[config.mk]
export PLATFORM = ihp-sg13g2
export DESIGN_NAME = seq_pattern_tx
export DESIGN_NICKNAME = d
export VERILOG_FILES = /design/src/rtl/seq_pkg.sv /design/src/rtl/seq_pattern_tx.sv
export SDC_FILE = /design/constraint.sdc
export NUM_CORES = 1
export LEC_CHECK = 0
export BUFFER_PORTS_ARGS = -buffer_cell sg13g2_buf_2
export CAP_MARGIN = 20
export CORE_ASPECT_RATIO = 1.1
export CORE_MARGIN = 30
export CORE_UTILIZATION = 23
export CTS_CLUSTER_DIAMETER = 80
export DETAILED_ROUTE_END_ITERATION = 16
export SLEW_MARGIN = 20
export SYNTH_ARGS = -nofsm -noshare
export SYNTH_HDL_FRONTEND = slang
export SYNTH_SLANG_ARGS = --single-unit
[constraint.sdc]
create_clock -name clk -period 1.5 [get_ports clk]
set_input_delay 0 -clock clk [delete_from_list [all_inputs] [get_ports clk]]
set_output_delay 0 -clock clk [all_outputs]
set_load 0.01 [all_outputs]
[src/rtl/seq_pkg.sv]
// Shared definitions for the serial pattern transmitter and the 1011 detectors.
package seq_pkg;

    // Transmitter FSM states
    typedef enum logic [1:0] {
        IDLE  = 2'd0,
        SHIFT = 2'd1,
        GAP   = 2'd2,
        DONE  = 2'd3
    } state_t;

    // Canonical pattern shared by the transmitter default and the detectors
    localparam logic [3:0] SEQ_1011 = 4'b1011;

endpackage

[src/rtl/seq_pattern_tx.sv]
// Serial pattern transmitter: on start, latches a pattern, a repetition count
// and a gap length, then sends the pattern MSB-first one bit per clock with a
// run of zero bits between repetitions. All outputs come straight from flops.
//
// Handshake: start is a request sampled only while idle; acceptance is
// implied by busy rising in the next cycle. There is no backpressure: the
// receiver must take x on every cycle where x_valid is high.
module seq_pattern_tx
    import seq_pkg::*;
#(
    parameter int               PAT_W       = 4,
    parameter logic [PAT_W-1:0] DEF_PATTERN = PAT_W'(SEQ_1011)
) (
    input  logic             clk,
    input  logic             rst_n,
    input  logic             start,
    input  logic [PAT_W-1:0] pattern_in,
    input  logic [7:0]       count,
    input  logic [3:0]       gap,
    output logic             x,
    output logic             x_valid,
    output logic             last,
    output logic             busy,
    output logic             done,
    output state_t           state_dbg
);

    localparam int               IDX_W   = $clog2(PAT_W);
    localparam logic [IDX_W-1:0] IDX_MAX = IDX_W'(PAT_W - 1);

    state_t             r_state,   w_state;
    logic [PAT_W-1:0]   r_pattern, w_pattern;
    logic [IDX_W-1:0]   r_idx,     w_idx;
    logic [7:0]         r_reps,    w_reps;
    logic [3:0]         r_gap_len, w_gap_len;
    logic [3:0]         r_gap_cnt, w_gap_cnt;

    logic               r_x, r_x_valid, r_last, r_busy, r_done;

    // Next-state and datapath update; counters only step while non-zero
    always_comb begin
        w_state   = r_state;
        w_pattern = r_pattern;
        w_idx     = r_idx;
        w_reps    = r_reps;
        w_gap_len = r_gap_len;
        w_gap_cnt = r_gap_cnt;
        case (r_state)
            IDLE: begin
                if (start) begin
                    w_pattern = pattern_in;
                    w_reps    = count;
                    w_gap_len = gap;
                    w_idx     = IDX_MAX;
                    w_gap_cnt = 4'd0;
                    w_state   = (count != 8'd0) ? SHIFT : DONE;
                end
            end
            SHIFT: begin
                if (r_idx == '0) begin
                    // reps is at least 1 in SHIFT, so this never wraps
                    w_reps = r_reps - 8'd1;
                    if (r_reps == 8'd1) begin
                        w_state = DONE;
                    end else if (r_gap_len != 4'd0) begin
                        // Counter holds remaining gap cycles minus one
                        w_state   = GAP;
                        w_gap_cnt = r_gap_len - 4'd1;
                    end else begin
                        w_idx = IDX_MAX;
                    end
                end else begin
                    w_idx = r_idx - IDX_W'(1);
                end
            end
            GAP: begin
                if (r_gap_cnt == 4'd0) begin
                    w_state = SHIFT;
                    w_idx   = IDX_MAX;
                end else begin
                    w_gap_cnt = r_gap_cnt - 4'd1;
                end
            end
            DONE: begin
                w_state = IDLE;
            end
            default: begin
                w_state = IDLE;
            end
        endcase
    end

    // State and datapath registers
    always_ff @(posedge clk or negedge rst_n) begin
        if (!rst_n) begin
            r_state   <= IDLE;
            r_pattern <= DEF_PATTERN;
            r_idx     <= '0;
            r_reps    <= 8'd0;
            r_gap_len <= 4'd0;
            r_gap_cnt <= 4'd0;
        end else begin
            r_state   <= w_state;
            r_pattern <= w_pattern;
            r_idx     <= w_idx;
            r_reps    <= w_reps;
            r_gap_len <= w_gap_len;
            r_gap_cnt <= w_gap_cnt;
        end
    end

    // Output flops decoded from the next state so they line up with r_state
    always_ff @(posedge clk or negedge rst_n) begin
        if (!rst_n) begin
            r_x       <= 1'b0;
            r_x_valid <= 1'b0;
            r_last    <= 1'b0;
            r_busy    <= 1'b0;
            r_done    <= 1'b0;
        end else begin
            r_x       <= (w_state == SHIFT) && w_pattern[w_idx];
            r_x_valid <= (w_state == SHIFT) || (w_state == GAP);
            r_last    <= (w_state == SHIFT) && (w_idx == '0);
            r_busy    <= (w_state != IDLE);
            r_done    <= (w_state == DONE);
        end
    end

    assign x         = r_x;
    assign x_valid   = r_x_valid;
    assign last      = r_last;
    assign busy      = r_busy;
    assign done      = r_done;
    assign state_dbg = r_state;

endmodule

== Yosys cells after proc, flatten, opt, wreduce, memory -nomap -nowiden ==
Index checks and enable logic that the tools add are counted.

* Flip-flop bits (word level): 29
* Input port bits: 19
* Word-level logic and storage cells: 69

* Add/sub/neg operators: 4
* Magnitude comparators: 1
* Equality and inequality tests: 12
* Multiplexer cells: 26
* Reductions and logical operators: 15

{| class="wikitable"
|+ Operator list
! kind !! number
|-
| $mux 4 || 7
|-
| $mux 2 || 11
|-
| $mux 8 || 2
|-
| $pmux 8 s2 || 1
|-
| $pmux 4 s3 || 1
|-
| $ne 2x2->1 const B || 5
|-
| $eq 2x2->1 const B || 4
|-
| $eq 8x1->1 const B || 1
|-
| $pmux 2 s4 || 1
|-
| $reduce_bool 8->1 || 1
|-
| $sub 4x1->4 const B || 2
|-
| $sub 8x1->8 const B || 1
|-
| $logic_not 2->1 || 3
|-
| $pmux 2 s3 || 1
|-
| $reduce_and 6->1 || 1
|-
| $eq 2x1->1 const B || 2
|-
| $logic_not 4->1 || 1
|-
| $reduce_bool 2->1 || 2
|-
| $reduce_bool 4->1 || 1
|-
| $lt 2x3->1 const B || 1
|-
| $reduce_and 3->1 || 1
|-
| $reduce_bool 3->1 || 1
|-
| $bmux 1 s2 || 1
|-
| $logic_and 1x1->1 || 2
|-
| 4 further kinds || 4
|}

== Longest topological paths before layout ==
Gate-level depths: netlist of the first run.

* Depth after elaboration: 8
* Mapped depth: 9

== Worst setup path after synthesis of the first run ==
No wires, ideal clock.

* Path type: register to register
* Start point: reg r_state[1] (netlist: state_dbg[1])
* End point: reg r_last (netlist: last)
* Arrival time: 1.084 ns
* Data required time: 1.368 ns
* Path slack: 0.284 ns
* Stages on the path, launching flop included: 7
* Period minus slack after synthesis: 1.216 ns
* Path through: dfrbpq_1 > nand2b_1 > nor2_1 > buf_1 > a221oi_1 > nand2b_1 > nor3_1

* Word-level cells in the longest chain between the ends: 6
* Elaborated cells between the ends (all ways): 14
* Those cells by class: eq/ne (4); mux (7); reduce/logical (3)

{| class="wikitable"
|+ Ends and longest elaborated chain
! element !! line !! source
|-
| start: declaration || seq_pattern_tx.sv:31 || <nowiki>state_t r_state, w_state;</nowiki>
|-
| start signal: assignment || seq_pattern_tx.sv:103 || <nowiki>r_state <= w_state;</nowiki>
|-
| $mux 2 || seq_pattern_tx.sv:65 || <nowiki>end else if (r_gap_len != 4'd0) begin</nowiki>
|-
| $mux 2 || seq_pattern_tx.sv:63 || <nowiki>if (r_reps == 8'd1) begin</nowiki>
|-
| $mux 2 || seq_pattern_tx.sv:60 || <nowiki>if (r_idx == '0) begin</nowiki>
|-
| $pmux 2 s4 || seq_pattern_tx.sv:48 || <nowiki>case (r_state)</nowiki>
|-
| $eq 2x1->1 || seq_pattern_tx.sv:123 || <nowiki>r_last <= (w_state == SHIFT) && (w_idx == '0);</nowiki>
|-
| $logic_and 1x1->1 (*) || seq_pattern_tx.sv:123 ||
|-
| end signal: assignment || seq_pattern_tx.sv:123 ||
|-
| end: declaration || seq_pattern_tx.sv:38 || <nowiki>logic r_x, r_x_valid, r_last, r_busy, r_done;</nowiki>
|}

Mark *: on every way between the ends. The rest lies on a longest branch, timed or not.
A chain may end at the register's enable or synchronous reset.

== Worst setup path after layout of the first run ==
* Start point: reg r_reps[4]
* End point: reg r_gap_cnt[0]

* Word-level cells in the longest chain between the ends: 3

{| class="wikitable"
|+ Ends and longest elaborated chain
! element !! line !! source
|-
| start: declaration || seq_pattern_tx.sv:34 || <nowiki>logic [7:0] r_reps, w_reps;</nowiki>
|-
| start signal: assignment || seq_pattern_tx.sv:106 || <nowiki>r_reps <= w_reps;</nowiki>
|-
| $eq 8x1->1 || seq_pattern_tx.sv:63 ||
|-
| $ne 2x2->1 (no line) || - ||
|-
| $reduce_and 6->1 (no line) || - ||
|-
| end signal: assignment || seq_pattern_tx.sv:108 || <nowiki>r_gap_cnt <= w_gap_cnt;</nowiki>
|-
| end: declaration || seq_pattern_tx.sv:36 || <nowiki>logic [3:0] r_gap_cnt, w_gap_cnt;</nowiki>
|}

No other way between the ends.

==> run metrics, run 1 <==
Initial Utilization 0.239; leading cell type in the layout, fill and taps excluded dfrbpq_1; Worst Slack Setup Final 134 ps; internal power of the cells 0.00236 W; synthesized-area fraction occupied by ao, oa, aoi and oai cells 0.176; total design power 0.00346 W; antenna-violating nets left 0; destination of the worst register-to-register timing path r_gap_cnt[0]; timing startpoint of the critical path r_reps[4]; Rows 30; die area 29400 µm²; gpl congestion 0.495; CTS clk-pin slew, worst paths 40 ps; Worst Path Arrival 1460 ps; Post-Route Setup TNS 0 ps; sort of element at the end of the critical path register; Leak Pwr 546 nW; RR Startpoint r_reps[4]; placement-stage worst setup slack 155 ps; combinational power share 0.370; simple-gate share of the synthesized area 0.239; Syn. warnings 1; Multi-input gate area 1330 µm²; vertical die dimension 177 µm; pin count of the biggest net entering global routing 9; routed vias/inst 6.12; Worst Path Max Fanout 7; unrepaired setup endpoints after global routing no; number of design-rule violations left by the first detailed-router iteration 56; synthesized netlist net count 198; period utilisation layout 0.910; category of the critical setup timing path reg2reg; count of clock tree sinks 29; Root Buffer Master buf_4; top-level I/O count 26; top library cells by usage in the layout, fill and taps aside 29 x dfrbpq_1, 25 x o21ai_1, 25 x buf_2; initial antenna violation count 0; maximum achievable frequency 732 MHz; data required time of the worst path 1600 ps; drt wl/cell 25.2 µm; fraction of layout cells with a size suffix above 1 0.161; pins over their slew limit 0; combinational family with the most area after synthesis simple AND/OR/NAND/NOR gates; Core Util, Final 0.289; Switching Power 0.00110 W; Power Dens Cells 999 nW/µm²; max-fanout violation count 0; final cell count without fillers 236; mean cell area of the mapped netlist 16.0 µm²; Skew-Pair Late Insertion Delay 220 ps; DRC Markers 0; Seq/Total Area, Yosys 0.497; Clk network pwr share 0.118; actual transition at the worst max-transition pin 348 ps; HPWL after detailed placement 4.74 mm; first-pass GRT wire length 9.06 mm; Slew Limit Headroom 0.861; max-cap violation count 0; worst setup slack for register-to-register paths 130 ps; P&R area growth vs syn 21.1%; DR vias 1445; number of diodes 0; time the worst path needs with I/O delays and setup 1370 ps; final layout net count 254; tap cells 0; buffers added on ports 25; clock tree from TritonCTS done; post-synthesis sequential element count 29; post-synthesis instance total 179; # resized after CTS 0; final global-route overflow total 0; Setup Viol. Count Final 0; Min-Delay Path Class in2async; Placed Instances 214; number of H-tree levels 3; placeable core region 12000 µm²; number of distinct library cells after synthesis 28; horizontal die dimension 166 µm; gr usage total 0.0284; fillers 824; Hold Violations, Final 0; CP Launch Type register; FF+latch area 1420 µm²; Post-Synthesis Cell Area 2860 µm²; worst ir drop on vdd 0.00565 V; area share of xor/xnor cells in the synthesized design 0.0102; deepest clock path buffer count 2; switching part of the total 0.318; TritonRoute pass-1 iters 4; multiplexer fraction of the synthesized cell area 0.0381; final wirelength 5.96 mm; Setup Skew 4.11 ps; number of global-route vias before repair 1438; CTS Buf Count 9; Flop pwr share 0.512; outcome completed; depth of the most critical reg-to-reg path 5
## critical path: stages, from the launching register on
cell	delay [ps]
dfrbpq_1	210
nor4_2	180
nand4_1	300
a21o_1	180
o21ai_1	150
mux2_1	230
## area by class of cell
type                       count  share of cell area
timing repair buffer          52               0.148
clock inverter                 3             0.00472
inverter                      10              0.0157
clock buffer                   9              0.0377
multi-input combinational    133               0.383
sequential                    29               0.410
## synthesized netlist by cell type
master / count / share of area
nor4_1: 4 / 0.015
nand2b_1: 8 / 0.025
and3_1: 2 / 0.0089
nor2b_2: 1 / 0.0044
a21oi_2: 1 / 0.0051
or3_1: 1 / 0.0044
o21ai_1: 25 / 0.079
dfrbpq_1: 29 / 0.50
a22oi_1: 4 / 0.015
nand3_1: 4 / 0.013
nor2_1: 14 / 0.036
or2_1: 2 / 0.0063
nor4_2: 2 / 0.015
a21oi_1: 11 / 0.035
nand2_1: 15 / 0.038
nor3_1: 10 / 0.032
inv_1: 10 / 0.019
a221oi_1: 3 / 0.015
mux2_1: 6 / 0.038
xnor2_1: 1 / 0.0051
buf_2: 3 / 0.0095
buf_1: 4 / 0.010
or4_1: 1 / 0.0051
nand4_1: 2 / 0.0076
and2_1: 6 / 0.019
nor2b_1: 3 / 0.0095
xor2_1: 1 / 0.0051
a21o_1: 6 / 0.027
## state kept, by name, summed over array words and instances, names as in the netlist
| register | cells |
|---|---|
| state_dbg | 2 |
| r_pattern | 4 |
| done | 1 |
| r_idx | 2 |
| x | 1 |
| x_valid | 1 |
| r_reps | 8 |
| busy | 1 |
| r_gap_cnt | 4 |
| last | 1 |
| r_gap_len | 4 |
## power groups by stage
stage,registers (W),logic (W),clock network (W)
floorplan,0.00174,0.000926,0
global placement,0.00178,0.00126,0
detailed placement,0.00179,0.00127,0
CTS,0.00178,0.00129,0.000423
global route,0.00180,0.00143,0.000455
finish,0.00177,0.00128,0.000407
## cells by family after synthesis
family,count (synthesis)
buf+inv,17
flops,29
xor+xnor,2
mux,6
simple gates,75
compound gates,50
## layer usage
metal	track usage	wire (µm)
Metal4	0.00443	269
Metal2	0.0643	2950
Metal5	0	2
Metal3	0.0473	2730
## how the worst max path moves through the flow
stage	end	slack, ps
CTS	r_gap_cnt[0]	150
finish	r_gap_cnt[0]	130
floorplan	last	280
global placement	x	150
global route	r_gap_cnt[3]	40
detailed placement	r_gap_cnt[0]	150
## stage by stage
stage | hold slack, ps | instance area [µm²]
after floorplan | 97.0 | 2860
after global placement | 180 | 3150
after detailed placement | 182 | 3150
after CTS | 2.62 | 3460
after global routing | 3.19 | 3460
final | 5.91 | 3460
## timing repair
action                                 4_1_cts  5_1_grt
setup buffers                                0        0
hold buffers                                10        0
endpoints found under the hold margin       10        0
(Power assumes the default switching activity.)
==> run 2, diff against run 1 <==
- RECOVER_POWER: default -> 100
- SKIP_CTS_REPAIR_TIMING: default -> 1
==> run 2 against run 1 <==
  * Critical path depth unchanged
  * Total power down 0.56%
  * Count of clock-buffer cells in the layout unchanged
  * Sequential power about the same
  * Clock skew about the same
  * First-iteration DRC count up 34%
  * Sequential share of layout area up 0.37 points
  * Non-clock buffer count down 1
  * Die area unchanged
  * Clock power about the same
  * Via count up 0.35%
  * Core utilization down 0.26 points
  * Critical path type unchanged
  * Largest cell class unchanged
  * Largest power group unchanged
==> run metrics, run 2 (synthesized netlist as in run 1, its figures left out) <==
outcome completed; Leak Pwr 547 nW; Metal4 Routed Length 269 µm; CP bufs+invs 0; first-pass GRT wire length 8.90 mm; pins over their slew limit 0; Worst Path Max Fanout 7; timing startpoint of the critical path r_reps[4]; number of diodes 0; time the worst path needs with I/O delays and setup 1370 ps; period utilisation layout 0.914; leading cell type in the layout, fill and taps excluded dfrbpq_1; max-cap violation count 0; Hold Violations, Final 0; maximum achievable frequency 729 MHz; Crit path max-delay family simple AND/OR/NAND/NOR gates; Slew Limit Headroom 0.860; data required time of the worst path 1600 ps; CP Launch Type register; buffers added on ports 25; fraction of layout cells with a size suffix above 1 0.128; Skew-Pair Late Insertion Delay 220 ps; routed vias/inst 6.17; destination of the worst register-to-register timing path r_gap_cnt[0]; count of clock tree sinks 29; die area 29400 µm²; top-level I/O count 26; register with the highest flop count r_reps; DRC Markers 0; post-route Metal2 wirelength 2.97 mm; max-fanout violation count 0; deepest clock path buffer count 2; flip-flop count of the largest register after layout 8; tap cells 0; worst setup slack for register-to-register paths 130 ps; actual transition at the worst max-transition pin 350 ps; placeable core region 12000 µm²; final cell count without fillers 235; uppermost layer routed Metal5; number of global-route vias before repair 1392; horizontal die dimension 166 µm; CTS Buf Count 9; unrepaired setup endpoints after global routing no; Min-Delay Path Class in2reg; sort of element at the end of the critical path register; vertical die dimension 177 µm; pin count of the biggest net entering global routing 9; CTS clk-pin slew, worst paths 30 ps; top library cells by usage in the layout, fill and taps aside 29 x dfrbpq_1, 25 x o21ai_1, 25 x buf_1; gr usage total 0.0281; HPWL after detailed placement 4.74 mm; Placed Instances 214; Setup Skew 3.99 ps; final layout net count 253; Setup Viol. Count Final 0; depth of the most critical reg-to-reg path 5; worst ir drop on vdd 0.00565 V; TritonRoute pass-1 iters 4; delay of the slowest cell on the worst path 300 ps; instance count on the critical path 5; Root Buffer Master buf_4; Initial Utilization 0.239; final wirelength 5.97 mm; capture point of the worst path r_gap_cnt[0]; initial antenna violation count 0; total length of routed Metal3 wires 2.73 mm; Post-Route Setup TNS 0 ps; Power Dens Cells 1000 nW/µm²; Rows 30; slowest library cell on the worst path nand4_1; gpl congestion 0.495; category of the critical setup timing path reg2reg; RR Startpoint r_reps[4]; number of H-tree levels 3; cell-by-cell listing of the critical path nor4_2 > nand4_1 > a21o_1 > o21ai_1 > mux2_1; number of design-rule violations left by the first detailed-router iteration 75; clock tree from TritonCTS done; Worst Path Arrival 1470 ps; DR vias 1450; antenna-violating nets left 0; drt wl/cell 25.4 µm; final global-route overflow total 0; P&R area growth vs syn 20.1%
==> run 2: cell count changes in the layout (fill, tap and decap cells not counted), sizes merged <==
cell | previous run | this run
dlygate4sd3 | 10 | 9
==> run 2: area by class of cell <==
class / instances / area, µm²
clock inverters: 3 / 16.3
clock buffers: 9 / 131
inverters: 10 / 54.4
repair buffers: 51 / 483
fillers: 828 / 8540
flip-flops and latches: 29 / 1420
multi-input cells: 133 / 1330
==> run 2: per-layer routing <==
| layer | vias to the layer above | track usage |
|---|---|---|
| Metal5 | - | 0 |
| Metal2 | 639 | 0.0636 |
| Metal4 | 2 | 0.00443 |
| Metal1 | 769 | - |
| Metal3 | 40 | 0.0468 |
==> run 2: worst min-delay path by stage <==
stage	startpoint	endpoint	depth (start not counted)	slack [ps]
after global routing	pattern_in[3]	r_pattern[3]	4	10
after CTS	count[0]	r_reps[0]	3	-60
after detailed placement	count[0]	r_reps[0]	3	180
after floorplan	rst_n	busy	0	100
after global placement	count[0]	r_reps[0]	3	180
final	count[4]	r_reps[4]	3	9
==> run 2: power by group <==
part | switching (W) | internal (W)
sequential | 0.000200 | 0.00157
clock | 0.000182 | 0.000225
combinational | 0.000718 | 0.000544
==> run 2: worst min-delay path: stages <==
cell and delay [ps]:
buf_2 60, a21oi_1 70, o21ai_1 60
==> run 2: stage by stage <==
stage,instance area [µm²],utilization,hold WS [ps],power (W),setup slack [ps]
floorplan,2860,-,97.0,0.00267,284
global placement,3150,0.263,180,0.00303,146
detailed placement,3150,0.263,182,0.00305,155
CTS,3300,0.275,-55.3,0.00347,146
global route,3430,0.287,13.3,0.00367,35.4
finish,3430,0.287,8.70,0.00344,129
==> run 3, diff against run 2 <==
- CORE_ASPECT_RATIO: 1.1 -> 1.4
==> run 3 against run 2 <==
  * Clock skew is essentially flat
  * Critical endpoint unchanged
  * Core utilization up 0.22 points
  * Worst setup slack worse by 23 ps
  * Largest power group unchanged
  * Global-route usage fell by 0.063 points
  * Critical path type unchanged
==> run metrics, run 3 (synthesized netlist as in run 1, its figures left out) <==
initial antenna violation count 0; leading cell type in the layout, fill and taps excluded dfrbpq_1; CTS Buf Count 9; Leak Pwr 546 nW; Hold Violations, Final 0; Metal4 Routed Length 78 µm; Worst Path Max Fanout 7; Core Util, Final 0.289; worst setup slack for register-to-register paths 110 ps; combinational power share 0.364; data required time of the worst path 1610 ps; worst hold endpoint r_pattern[1]; CTS clk-pin slew, worst paths 40 ps; pins over their slew limit 0; tap cells 0; top library cells by usage in the layout, fill and taps aside 29 x dfrbpq_1, 25 x o21ai_1, 24 x buf_1; placement-stage worst setup slack 137 ps; Root Buffer Master buf_4; antenna-violating nets left 0; hold wc startpoint pattern_in[1]; fillers 842; worst ir drop on vdd 0.0100 V; Power Dens Cells 986 nW/µm²; placeable core region 12000 µm²; time the worst path needs with I/O delays and setup 1390 ps; routed vias/inst 5.92; Slew Limit Headroom 0.840; P&R area growth vs syn 21.5%; HPWL after detailed placement 4.42 mm; horizontal die dimension 154 µm; pin count of the biggest net entering global routing 9; Initial Utilization 0.238; number of global-route vias before repair 1459; clock tree from TritonCTS done; depth of the most critical reg-to-reg path 5; FF+latch area 1420 µm²; number of H-tree levels 3; DR vias 1403; fraction of layout cells with a size suffix above 1 0.127; max-cap violation count 0; CP Launch Type register; first-pass GRT wire length 8.80 mm; gr usage total 0.0275; area after detailed placement 3150 µm²; outcome completed; switching part of the total 0.316; deepest clock path buffer count 2; count of clock tree sinks 29; Post-Route Setup TNS 0 ps; number of design-rule violations left by the first detailed-router iteration 65; Worst Path Arrival 1500 ps; Setup Viol. Count Final 0; final wirelength 5.71 mm; Worst Slack Setup Final 106 ps; RR Startpoint r_reps[4]; Multi-input gate area 1330 µm²; register with the highest flop count r_reps; Switching Power 0.00108 W; sort of element at the end of the critical path register; final layout net count 255; actual transition at the worst max-transition pin 402 ps; Finished Cell Area 3470 µm²; max-fanout violation count 0; vertical die dimension 192 µm; period utilisation layout 0.930; flip-flop count of the largest register after layout 8; Setup Skew 3.95 ps; category of the critical setup timing path reg2reg; Flop pwr share 0.517; number of diodes 0; Min-Delay Path Class in2reg; Worst Hold Path Cells 4; total length of routed Metal3 wires 2.53 mm; post-route Metal2 wirelength 3.10 mm; Rows 34; TritonRoute pass-1 iters 4; internal power of the cells 0.00234 W; final global-route overflow total 0; destination of the worst register-to-register timing path r_gap_cnt[0]; Skew-Pair Late Insertion Delay 220 ps; buffers added on ports 25; die area 29600 µm²; drt wl/cell 24.1 µm; unrepaired setup endpoints after global routing no; Clk network pwr share 0.119; maximum achievable frequency 717 MHz; DRC Markers 0; top-level I/O count 26; gpl congestion 0.508
[run 3: cell count changes in the layout (fill, tap and decap cells not counted)]
cell,previous run,this run
dlygate4sd3_1,9,12
buf_1,25,24
[run 3: per-layer routing]
metal | track usage | part of all wire | vias to the layer above
Metal4 | 0 | 0.014 | 0
Metal2 | 0.0678 | 0.54 | 614
Metal5 | 0 | 0 | -
Metal3 | 0.0447 | 0.44 | 21
Metal1 | - | - | 768
[run 3: final cells by class]
class	instances	area share
inverters	10	0.0157
clock inverters	3	0.00470
clock buffers	9	0.0376
multi-input cells	133	0.382
repair buffers	53	0.151
flip-flops and latches	29	0.409
[run 3: worst max-delay path: stages, from the launching register on]
cell and delay [ps]:
dfrbpq_1 210, nor4_2 170, nand4_1 300, a21o_1 190
o21ai_1 170, mux2_1 240
[run 3: worst max path at each step]
stage	start	end	slack [ps]	depth (start not counted)
6_report	r_reps[4]	r_gap_cnt[0]	110	5
5_1_grt	r_reps[4]	x	9	6
4_1_cts	r_reps[4]	r_gap_cnt[0]	120	5
3_5_place_dp	state_dbg[1]	x	140	7
3_3_place_gp	state_dbg[1]	x	180	7
2_1_floorplan	state_dbg[1]	last	280	6
[run 3: power groups by stage]
stage / logic [W] / registers [W] / clock network, W
after floorplan: 0.000926 / 0.00174 / 0
after global placement: 0.00124 / 0.00178 / 0
after detailed placement: 0.00124 / 0.00179 / 0
after CTS: 0.00125 / 0.00178 / 0.000418
after global routing: 0.00140 / 0.00180 / 0.000457
final: 0.00125 / 0.00177 / 0.000408
[run 3: metrics by stage]
step / power, W / hold slack, ps / cells
2_1_floorplan: 0.00267 / 97.0 / 179
3_3_place_gp: 0.00302 / 184 / 213
3_5_place_dp: 0.00303 / 189 / 213
4_1_cts: 0.00345 / -53.1 / 225
5_1_grt: 0.00366 / 10.0 / 237
6_report: 0.00342 / 22.7 / 237
